## src/rtl/elastic_deserializer.sv

```systemverilog
// Purpose : packs ratio_p narrow beats into one wide word; last_i flushes a partial word early.
// Latency : wide word is valid 1 cycle after its final beat is accepted.
// Backpressure: ready_o = ~valid_o | ready_i; a held word stalls all input beats.
// Optional build macro ELASTIC_DESERIALIZER_MSB_FIRST_EN: first beat lands in the MSBs instead of the LSBs.
module elastic_deserializer #(
    parameter  int width_p      = 8,
    parameter  int ratio_p      = 4,
    localparam int cnt_width_lp = $clog2(ratio_p + 1)
) (
    input  logic                        clk_i,
    input  logic                        reset_i,
    input  logic [width_p-1:0]          data_i,
    input  logic                        valid_i,
    input  logic                        last_i,
    output logic                        ready_o,
    output logic                        valid_o,
    output logic [width_p*ratio_p-1:0]  data_o,
    output logic [cnt_width_lp-1:0]     count_o,
    input  logic                        ready_i
);

    localparam int                      idx_width_lp = $clog2(ratio_p);
    localparam logic [idx_width_lp-1:0] last_idx_lp  = idx_width_lp'(ratio_p - 1);

    logic [idx_width_lp-1:0]            r_idx;
    logic [ratio_p-1:0][width_p-1:0]    r_stage;
    logic [ratio_p-1:0][width_p-1:0]    r_data;
    logic [cnt_width_lp-1:0]            r_count;
    logic                               r_valid;

    logic [ratio_p-1:0][width_p-1:0]    w_merged;
    logic [idx_width_lp-1:0]            w_pos;
    logic                               w_ready;
    logic                               w_accept;
    logic                               w_final;
    logic                               w_drain;

    // Ready depends only on the held-word state and downstream ready, never on the input side.
    assign w_ready  = ~r_valid | ready_i;
    assign w_accept = valid_i & w_ready;
    assign w_final  = (r_idx == last_idx_lp) | last_i;
    assign w_drain  = r_valid & ready_i;

    assign ready_o  = w_ready;
    assign valid_o  = r_valid;
    assign data_o   = r_data;
    assign count_o  = r_count;

    // Map the logical beat index to its physical slot in the wide word.
    always_comb begin
`ifdef ELASTIC_DESERIALIZER_MSB_FIRST_EN
        w_pos = last_idx_lp - r_idx;
`else
        w_pos = r_idx;
`endif
    end

    // Staging buffer with the current beat dropped into its slot; unfilled slots stay zero.
    always_comb begin
        w_merged        = r_stage;
        w_merged[w_pos] = data_i;
    end

    // Beat collection, word hand-off and output-register drain.
    always_ff @(posedge clk_i) begin
        if (reset_i) begin
            r_idx   <= '0;
            r_stage <= '0;
            r_data  <= '0;
            r_count <= '0;
            r_valid <= 1'b0;
        end else begin
            if (w_drain) begin
                r_valid <= 1'b0;
            end
            if (w_accept) begin
                if (w_final) begin
                    // A final beat may load in the same edge the old word drains.
                    r_data  <= w_merged;
                    r_count <= cnt_width_lp'(r_idx) + cnt_width_lp'(1);
                    r_valid <= 1'b1;
                    r_stage <= '0;
                    r_idx   <= '0;
                end else begin
                    r_stage <= w_merged;
                    r_idx   <= r_idx + idx_width_lp'(1);
                end
            end
        end
    end

endmodule

```

## config.mk

```make
export PLATFORM = asap7
export DESIGN_NAME = elastic_deserializer
export DESIGN_NICKNAME = d
export VERILOG_FILES = /design/src/rtl/elastic_deserializer.sv
export SDC_FILE = /design/constraint.sdc
export NUM_CORES = 1
export LEC_CHECK = 0
export CORE_ASPECT_RATIO = 0.6
export CORE_MARGIN = 1
export CORE_UTILIZATION = 57
export CORNER = WC
export CTS_CLUSTER_SIZE = 12
export DETAILED_ROUTE_END_ITERATION = 16
export DONT_BUFFER_PORTS = 1
export PLACE_DENSITY = 0.78
export REMOVE_ABC_BUFFERS = 1
export SLEW_MARGIN = 15
export SYNTH_ARGS = -nofsm -noshare
export SYNTH_HDL_FRONTEND = slang
export SYNTH_SLANG_ARGS = --single-unit
```

## constraint.sdc

```tcl
# times in ps, capacitances in fF
create_clock -name clk_i -period 330 [get_ports clk_i]
set_clock_uncertainty 10 [all_clocks]
set_input_delay 49.5 -clock clk_i [delete_from_list [all_inputs] [get_ports clk_i]]
set_output_delay 49.5 -clock clk_i [all_outputs]
set_load 1 [all_outputs]
```

Word level (Yosys, flattened, before mapping) --
Index checks and enable logic that the tools add are counted.
Storage, ports and cells: register bits 70, bits in latches 0, memory bits (writable) 0, memory bits (read-only) 0, bits of input ports 13, output and inout port bits 37, memories 0
Operators by class: $add $sub $neg 2, multiply operators 0, div/mod/pow operators 0, order comparisons 2, eq/ne operators 1, shift operators 0, multiplexer cells 8, bitwise logic cells 5, reduce and logical (&&, ||, !) cells 2
Operator list (number):
- bitwise mux 32 bit | 1
- 2-to-1 mux 32 bit | 1
- demux 8 bit (select 2 bit) | 1
- 2-to-1 mux 8 bit | 1
- adder 2 x 1 -> 3 bit, second input constant | 1
- less-than comparator 2 x 3 -> 1 bit, second input constant | 1
- 2-to-1 mux 1 bit | 3
- adder 2 x 1 -> 2 bit, second input constant | 1
- bitwise AND 1 bit | 2
- == test 2 bit, second input constant | 1
- >= comparator 2 x 1 -> 1 bit, second input constant | 1
- 2-to-1 mux 2 bit | 1
- OR 1 bit | 2
- AND reduction 2 bit | 1
- logical AND 1 bit | 1
- inverter 1 bit | 1

Longest topological paths before layout --
Gate-level depths: netlist of run 1.
depth after elaboration 6, mapped depth 7, depth with buffers taken out 4

Worst setup path before layout of run 1 --
OpenSTA, ideal clock, no wires.
kind register to register, start reg r_idx[1], end reg r_stage[10] (netlist name), library setup time 28.8 ps, data arrival time 332.9 ps, setup slack -41.7 ps, stages on the path, launching flop included 6, path buffers 1, path through DFFHQNx1 -> INVx1 -> BUFx2 -> OR4x1 -> NOR2x1 -> AO22x2
Between the ends: word-level cells in the longest chain between the ends 6, elaborated cells on any way between the ends 9
RTL lines:
- from (decl) | line 25 | logic [idx_width_lp-1:0] r_idx;
- from (signal assigned) | line 86 | r_idx <= r_idx + idx_width_lp'(1);
- less-than comparator 2 x 3 -> 1 bit (not written as such) / >= comparator 2 x 1 -> 1 bit (equally long branches) | line 61 | w_merged[w_pos] = data_i;
- logical AND 1 bit (not written as such) | line 61
- 2-to-1 mux 8 bit (not written as such) | line 61
- demux 8 bit (select 2 bit) | line 61
- bitwise mux 32 bit | line 61
- 2-to-1 mux 32 bit * | line 77 | if (w_final) begin
- to (signal assigned) | line 85 | r_stage <= w_merged;
- to (decl) | line 26 | logic [ratio_p-1:0][width_p-1:0] r_stage;
Every way passes the cells marked *; elsewhere a longest branch is shown, timed or not. A chain may end at the register's enable or synchronous reset.

Worst setup path after layout of run 1 --
start reg r_idx[0], end reg r_data, in the netlist data_o[8]
Between the ends: word-level cells in the longest chain between the ends 5, elaborated cells on any way between the ends 9
RTL lines:
- less-than comparator 2 x 3 -> 1 bit (not written as such) / >= comparator 2 x 1 -> 1 bit (equally long branches) | line 61
- logical AND 1 bit (not written as such) | line 61
- 2-to-1 mux 8 bit (not written as such) | line 61
- demux 8 bit (select 2 bit) | line 61
- bitwise mux 32 bit | line 61
- to (signal assigned) | line 79 | r_data <= w_merged;
- to (decl) | line 27 | logic [ratio_p-1:0][width_p-1:0] r_data;
Several ways; a longest one is shown, not always the timed one.

==> results of run 1 <==
per-layer routing:
layer  share of wire [%]  vias up  wire, um  global-route usage (%)
M6                 0.099        0         1                       0
M3                    44      247       442                    17.9
M4                    14       29       138                    4.89
M2                    40     1773       399                    24.2
M7                     0        -         0                       0
M1                     -     1243         -                       -
M5                   2.4        2        24                    2.34
synth_stat cells:
| library cell | number | share of area, % |
|---|---|---|
| OA211x2 | 34 | 8.4 |
| OA33x2 | 8 | 2.5 |
| NOR2x2 | 1 | 0.31 |
| AO22x1 | 3 | 0.83 |
| BUFx2 | 20 | 3.1 |
| BUFx5 | 2 | 0.49 |
| OR4x1 | 1 | 0.22 |
| AOI21x1 | 1 | 0.25 |
| NAND2x2 | 1 | 0.31 |
| INVx1 | 72 | 6.7 |
| AND2x2 | 3 | 0.55 |
| XNOR2x2 | 1 | 0.34 |
| NOR2x1 | 11 | 2.0 |
| AND5x1 | 1 | 0.25 |
| AO22x2 | 8 | 2.5 |
| BUFx4 | 1 | 0.22 |
| OAI21x1 | 2 | 0.49 |
| OR3x1 | 1 | 0.18 |
| DFFHQNx1 | 70 | 43 |
| AO21x1 | 28 | 5.2 |
| OR2x4 | 1 | 0.25 |
| BUFx12f | 1 | 0.55 |
| AOI211x1 | 32 | 12 |
| NAND2x1 | 20 | 3.7 |
| BUFx6f | 10 | 3.1 |
| OA21x2 | 6 | 1.3 |
| AO32x1 | 6 | 1.5 |
flip-flops by register name, summed over array words and instances (netlist names):
signal,count
data_o,32
r_stage,32
count_o,3
r_idx,2
valid_o,1
layout by cell type, fill, tap and decap left out, types with 7 or more instances in the layout:
master / count
AOI211x1: 32
BUFx6f: 18
NOR2x1: 9
AO21x1: 28
DFFHQNx1: 70
OA33x2: 8
BUFx2: 23
OA211x2: 34
BUFx4: 9
AO22x2: 8
INVx1: 67
NAND2x1: 16
BUFx3: 7
report_power, final:
| group | internal [mW] | total [mW] | switching [mW] |
|---|---|---|---|
| Combinational | 0.0307 | 0.0627 | 0.0315 |
| Sequential | 0.209 | 0.214 | 0.00558 |
| Clock | 0.0652 | 0.132 | 0.0672 |
critical path, cell delays in order, from the launching register on:
cell	delay [ps]
DFFHQNx1	108
NOR2x2	29
OA21x2	47
BUFx6f	33
BUFx12f	27
OA211x2	54
AOI211x1	24
stage by stage:
step	instance area, sq um	std cells
floorplan	43.8	311
global placement	47.5	382
detailed placement	47.5	382
CTS	53.8	431
global route	54.3	432
finish	54.3	432
cells by family (layout without fill, tap and decap cells):
kind of cell	count (synthesis)	count (layout)
buf+inv	106	143
flops	70	70
compound gates	128	128
simple gates	40	40
xor+xnor	1	1
repair_timing:
item / 4_1_cts / 5_1_grt
setup buffers: 11 / 1
cloned: 5 / 0
endpoints found under the setup margin: 65 / 69
pin swaps: 49 / 33
hold endpoints to repair: 60 / 50
resized for setup: 47 / 12
final cells by class:
class                   count  area [sq um]
clock inverters             2         0.146
well taps                  50          1.46
fillers                   362          24.8
inverters                  72          3.28
multi-input cells         169          20.8
repair buffers             55          6.65
flip-flops and latches     70          20.4
clock buffers              14          1.55
path summary, 6_finish.rpt:
check / to / slack [ps] / start / depth (start not counted)
worst min register to register: r_stage[24] / 65 / r_stage[24] / 1
worst max-delay path: data_o[8] / -29 / r_idx[0] / 6
worst max register to register: data_o[8] / -29 / r_idx[0] / 6
worst min-delay path: data_o[10] / -63 / reset_i / 1
==> results.md, run 1 <==
- Largest family of logic cells by synthesized area: compound AO/OA/AOI/OAI gates
- Clock transition at the registers of the reported paths: 33 ps
- Die ar.: 125 sq um
- Fin crit period: 359 ps
- Port Buffers: 0
- CTS H-tree depth: 3
- Max Fanout on Critical Path: 9
- Critical Path RT: 389 ps
- DR WL/cell: between 2 and 2.5 um
- Static Leak: 687 nW
- HP Class: in -> reg
- Die Ht: 9.06 um
- Clk sinks: 70
- Rel. slew slack: 75.5%
- Tot Pwr: 410 uW
- GPL Wtd Cong: 0.511
- Total negative setup slack: -1405 ps
- Num CTS Buffers: 9
- GRT Resource Usage Total: 10.1%
- Setup WS post-layout: -28.5 ps
- Compound-Gate Fraction of Synth Area: roughly a third
- First-pass GRT wire length: 1.54 mm
- Power per cell area: ~7500 nW/um^2
- Status: finished, violations left
- Worst VDD drop: ~1.9 mV
- Simple-gate share of the synthesized area: 7.79%
- Clock Root Buffer: BUFx4
- Crit path launch type: flip-flop
- Share of cells above drive strength 1: 38.5%
- Unique cell type count in the Yosys netlist: 27
- Worst-case clock buffer depth: 2
- Final setup vio count: 67
- Row count: 25
- Post-Route WL: 1.01 mm
- Synth Register Bits: 70
- WHS: -63.3 ps
- Unrepaired setup endpoints after global routing: true
- Mean Syn Cell Area: 0.137 sq um
- Post-Synthesis Cells: about 350
- Number of nets in the layout: 390
- Total of max-cap violations: 0
- Worst-Margin Slew: 78.5 ps
- Critical path type: reg -> reg
- Xor/xnor share of the synthesized area: 0.339%
- Clk Latency, worst-skew pair: 92 ps
- Pre-CTS WS: -33.5 ps
- Slew Viols, Final: 0
- Drt pass-1 iters: 4
- Synthesis Warnings: 1
- Vias: 3294
- Antenna diodes: 0
- Area Growth Syn to Fin: 14.8%
- Seq/Total Area, Yosys: approximately 43%
- CTS Hold Bufs: 17
- Utilization after layout: 68.7%
- Dpl hpwl: 637 um
- Post-synthesis adder-cell area fraction: 0%
- Global route total overflow: 0
- Worst endpoint data arrival time: between 400 and 500 ps
- Failing checks: hold timing, setup timing
- Top Ports: 50
- Final hold violation count: 50
- Initial Util: 59.8%
- CP endpoint kind: flip-flop
- Vias/cell: 7.63
- CTS tree: built
- Area of the core: 79.1 sq um
- Initial DRC count: 106
- Vias in the first global route: about 3000
- Largest net degree at the start of global routing: 46
- Die width: 13.8 um
- Fin crit share: 109%
- Post-DRT Antenna Nets: 0
- Fmax: 2790 MHz
- DRC Markers: 0
- Netlist Area Pre-Place: 47.3 sq um
Power figures use the tool's default switching activity.
==> inputs of run 2 (changes only) <==
CAP_MARGIN = 20   (was default)
CORE_UTILIZATION = 53   (was 57)
HOLD_SLACK_MARGIN = 15.0   (was default)
PLACE_DENSITY = 0.73   (was 0.78)
==> results.md, run 2 (synthesized netlist as in run 1, its figures left out) <==
- CP endpoint kind: flip-flop
- DRC Markers: 0
- Critical Path RT: 388 ps
- Port Buffers: 0
- Vias in the first global route: 2920
- Setup WS post-layout: -24.3 ps
- Drt pass-1 iters: 4
- FF-to-FF Start: r_idx[1]
- Initial Util: approximately 55%
- CTS H-tree depth: 3
- CP Cell Sequence: BUFx6f > NOR2x2 > OA21x2 > BUFx3 > OA211x2 > AOI211x1
- Number of fill cells: 431
- CTS tree: built
- Share of cells above drive strength 1: between 30% and 40%
- WHS: -65.5 ps
- Row count: 26
- HP Class: in -> reg
- Slew Viols, Final: 0
- Failing checks: hold timing, setup timing
- Rel. slew slack: 67.7%
- Die width: around 14 um
- Status: finished, violations left
- Antenna diodes: 0
- Critical path type: reg -> reg
- Design area: 52.8 sq um
- Unrepaired setup endpoints after global routing: true
- Fin crit period: 354 ps
- Crit path launch type: flip-flop
- Largest stage delay, worst path: 94 ps
- Area of the core: 85.3 sq um
- Vias: 3285
- Utilization after layout: 61.8%
- Clk sinks: 70
- Total negative setup slack: -808 ps
- Dpl hpwl: 633 um
- Post-DRT Antenna Nets: 0
- Die Ht: 9.32 um
- Post-Route WL: 931 um
- First-pass GRT wire length: 1.47 mm
- Area Growth Syn to Fin: 11.5%
- Clk Latency, worst-skew pair: 91 ps
- CP Buf/Inv Count: 2
- GRT Resource Usage Total: 8.81%
- Worst-Margin Slew: 103 ps
- Clock transition at the registers of the reported paths: 33 ps
- Tot Pwr: 437 uW
- Final hold violation count: 42
- Power per cell area: a little over 8000 nW/um^2
- DR WL/cell: 2.16 um
- Total of max-cap violations: 0
- Initial DRC count: 97
- Global route total overflow: 0
- Fmax: 2820 MHz
- Clock Root Buffer: BUFx4
- Number of nets in the layout: just under 400
- Commonest non-fill, non-tap cell in the layout: DFFHQNx1
- Cell Area, Placed: 47.6 sq um
- Num CTS Buffers: 9
- Worst VDD drop: 2.49 mV
- Top Ports: 50
- Most frequent cells in the layout: DFFHQNx1, INVx1, BUFx2
- Cell family with most CP delay: compound AO/OA/AOI/OAI gates
- Worst-case clock buffer depth: 2
- Setup crit start: r_idx[1]
- Largest net degree at the start of global routing: 46
- Slowest cell on crit path: DFFHQNx1
- Worst endpoint data arrival time: 412 ps
- Static Leak: 622 nW
- Hold Crit Start: reset_i
- Final setup vio count: 48
- Die ar.: ~130 sq um
- Max Fanout on Critical Path: 9
- Fin crit share: 107%
- Vias/cell: 7.62
- GPL Wtd Cong: around 0.54
[run 2: path summary, 6_finish.rpt]
| check | endpoint | slack [ps] | depth (start not counted) |
|---|---|---|---|
| worst max-delay path | data_o[8] | -24 | 6 |
| worst min-delay path | data_o[14] | -65 | 1 |
| worst max register to register | data_o[8] | -24 | 6 |
| worst min register to register | r_stage[29] | 69 | 1 |
[run 2: worst reg2reg max path: stages, from the launching register on]
cell,delay [ps]
DFFHQNx1,94
BUFx6f,37
NOR2x2,19
OA21x2,45
BUFx3,39
OA211x2,63
AOI211x1,24
[run 2: cell type report]
type,count,area [sq um],share of cell area [%]
Inverter,72,3.22,6.11
Tap cell,52,1.52,2.87
Clock buffer,15,2.20,4.17
Multi-Input combinational cell,169,20.6,39.1
Timing Repair Buffer,53,4.80,9.09
Sequential cell,70,20.4,38.7
[run 2: power by group]
part	switching [mW]	total (mW)	internal [mW]	leakage, nW
registers	0.00518	0.214	0.209	184
clock network	0.0673	0.168	0.100	41.3
logic	0.0295	0.0550	0.0251	396
total	0.102	0.437	0.334	622
[run 2: routing by layer]
metal | wire length, um | global-route usage [%]
M2 | 392 | 22.1
M3 | 406 | 14.8
M4 | 111 | 4.39
M5 | 21 | 2.24
M6 | 0 | 0
M7 | 0 | 0
[run 2: timing repair]
item                                    CTS  global route
cloned                                    0             0
hold buffers                             21             4
setup buffers                             4             3
pin swaps                                13            13
endpoints found under the hold margin    69            54
endpoints found under the setup margin   58            67
resized for setup                         8             7
[run 2: through the flow]
stage | std cells | hold WS (ps) | setup WS (ps)
3_3_place_gp | 384 | 36.2 | -36.9
6_report | 431 | -65.5 | -24.3
3_5_place_dp | 384 | 36.7 | -39.6
5_1_grt | 431 | -72.0 | -32.8
4_1_cts | 424 | -66.3 | -34.8
2_1_floorplan | 311 | 30.8 | -333
==> inputs of run 3 (changes only) <==
PLACE_DENSITY = 0.71   (was 0.73)
clock period = 440 ps   (was 330 ps; I/O delays follow)
==> results.md, run 3 (synthesized netlist as in run 1, its figures left out) <==
- Status: finished, final reports clean
- Fin crit period: 424 ps
- DR WL/cell: 2.26 um
- Initial DRC count: around 140
- Sequential share of power: 54.6%
- Setup crit start: r_idx[1]
- Clock Root Buffer: BUFx4
- Total of max-cap violations: 0
- CP Cell Sequence: BUFx2 > NAND2x1 > OA211x2 > AOI211x1 > BUFx2
- CTS H-tree depth: 3
- DRC Markers: 0
- Routed wl M4: 117 um
- Utilization after layout: 58.1%
- Area of the core: 85.3 sq um
- Static Leak: 541 nW
- Slowest cell on crit path: DFFHQNx1
- HP Class: in -> reg
- CP endpoint kind: flip-flop
- Critical path type: reg -> reg
- Tot Pwr: 294 uW
- GPL Wtd Cong: 0.531
- Number of fill cells: 450
- Number of nets in the layout: 368
- Die Ht: 9.32 um
- Die ar.: 132 sq um
- Max layer used: M5
- Vias/cell: 7.78
- Int Power: around 220 uW
- Rel. slew slack: 40.7%
- Fin crit share: 96.3%
- Reg-to-Reg End: data_o[5]
- Clk Latency, worst-skew pair: 91 ps
- Antenna diodes: 0
- Commonest non-fill, non-tap cell in the layout: INVx1
- Vias in the first global route: between 2000 and 3000
- Max Fanout on Critical Path: 16
- Critical Path RT: 517 ps
- CP Buf/Inv Count: 2
- Hold depth: 2
- Psw: 74.3 uW
- Crit path top cell by count: BUFx2
- Clk pwr share: between 30% and 40%
- First-pass GRT wire length: 1.44 mm
- Global route total overflow: 0
- Post-DRT Antenna Nets: 0
- Cell Area, Placed: 46.0 sq um
- Port Buffers: 0
- Die width: 14.2 um
- Post-Route WL: 929 um
- Final hold violation count: 0
- Slew Viols, Final: 0
- FF-to-FF path depth: 5
- Row count: 26
- CTS tree: built
- Top Ports: 50
- Worst-Margin Slew: approximately 190 ps
- Most frequent cells in the layout: INVx1, DFFHQNx1, OA211x2
- Drt pass-1 iters: 4
- Clock transition at the registers of the reported paths: 34 ps
- FF-to-FF Start: r_idx[1]
- Num CTS Buffers: 9
- Vias: 3196
- Largest net degree at the start of global routing: 43
- Worst VDD drop: 1.44 mV
- Design area: 49.5 sq um
- Clk sinks: 70
- Unrepaired setup endpoints after global routing: false
- Fmax: 2360 MHz
- Sw frac: 25.2%
- WL M2: around 400 um
- DR WL M3: ~390 um
- Initial Util: 55.5%
- GRT Resource Usage Total: 8.81%
- Cell family with most CP delay: flip-flops
- Critical Path Stages: 5
- Crit path launch type: flip-flop
- Worst endpoint data arrival time: 501 ps
- Logic pwr share: 12.8%
- Final setup vio count: 0
- Dpl hpwl: 605 um
- Worst-case clock buffer depth: 2
- Power per cell area: a little under 6000 nW/um^2
- Share of cells above drive strength 1: 30.9%
- Worst Setup EP: data_o[5]
- Register-to-register setup slack: 16 ps
- Largest stage delay, worst path: 110 ps
- Area Growth Syn to Fin: 4.65%
- WHS: 17.6 ps
run 3: cell count changes in the layout (fill, tap and decap cells not counted), sizes merged:
cell  change
BUF      -21
OA21      +1
run 3: through the flow:
stage / TNS (ps) / worst slack (ps) / instances
floorplan: -8653 / -223 / 311
global placement: 0 / 38.0 / 371
detailed placement: 0 / 32.6 / 371
CTS: 0 / 5.28 / 409
global route: 0 / 0.128 / 411
finish: 0 / 16.4 / 411
run 3: how the worst min path moves through the flow:
| stage | startpoint | endpoint | slack (ps) |
|---|---|---|---|
| final | reset_i | data_o[17] | 18 |
| after floorplan | reset_i | valid_o | 47 |
| after global routing | reset_i | data_o[17] | 17 |
| after CTS | reset_i | r_stage[14] | 15 |
| after global placement | reset_i | data_o[21] | 53 |
| after detailed placement | reset_i | data_o[5] | 54 |
run 3: repair_timing:
| item | CTS | global route |
|---|---|---|
| setup buffers | 0 | 0 |
| hold buffers | 23 | 1 |
| endpoints found under the setup margin | 0 | 1 |
| hold endpoints to repair | 59 | 8 |
run 3: cell type report:
| cell class | count | area (sq um) | area share, % |
|---|---|---|---|
| clock buffers | 15 | 1.57 | 3.18 |
| inverters | 72 | 3.15 | 6.36 |
| multi-input cells | 170 | 20.4 | 41.1 |
| flip-flops and latches | 70 | 20.4 | 41.2 |
| well taps | 52 | 1.52 | 3.06 |
| repair buffers | 32 | 2.52 | 5.09 |
run 3: per-layer routing:
layer | global-route usage (%) | vias up
M7 | 0 | -
M6 | 0 | 0
M5 | 2.46 | 0
M4 | 4.36 | 39
M3 | 14.8 | 224
M2 | 22.0 | 1733
M1 | - | 1200
run 3: power groups by stage:
stage               Sequential (mW)  Combinational [mW]  Clock, mW
finish                        0.161              0.0378     0.0957
global route                  0.161              0.0401      0.101
CTS                           0.161              0.0376     0.0963
detailed placement            0.166              0.0310          0
global placement              0.166              0.0308          0
floorplan                     0.167              0.0254          0
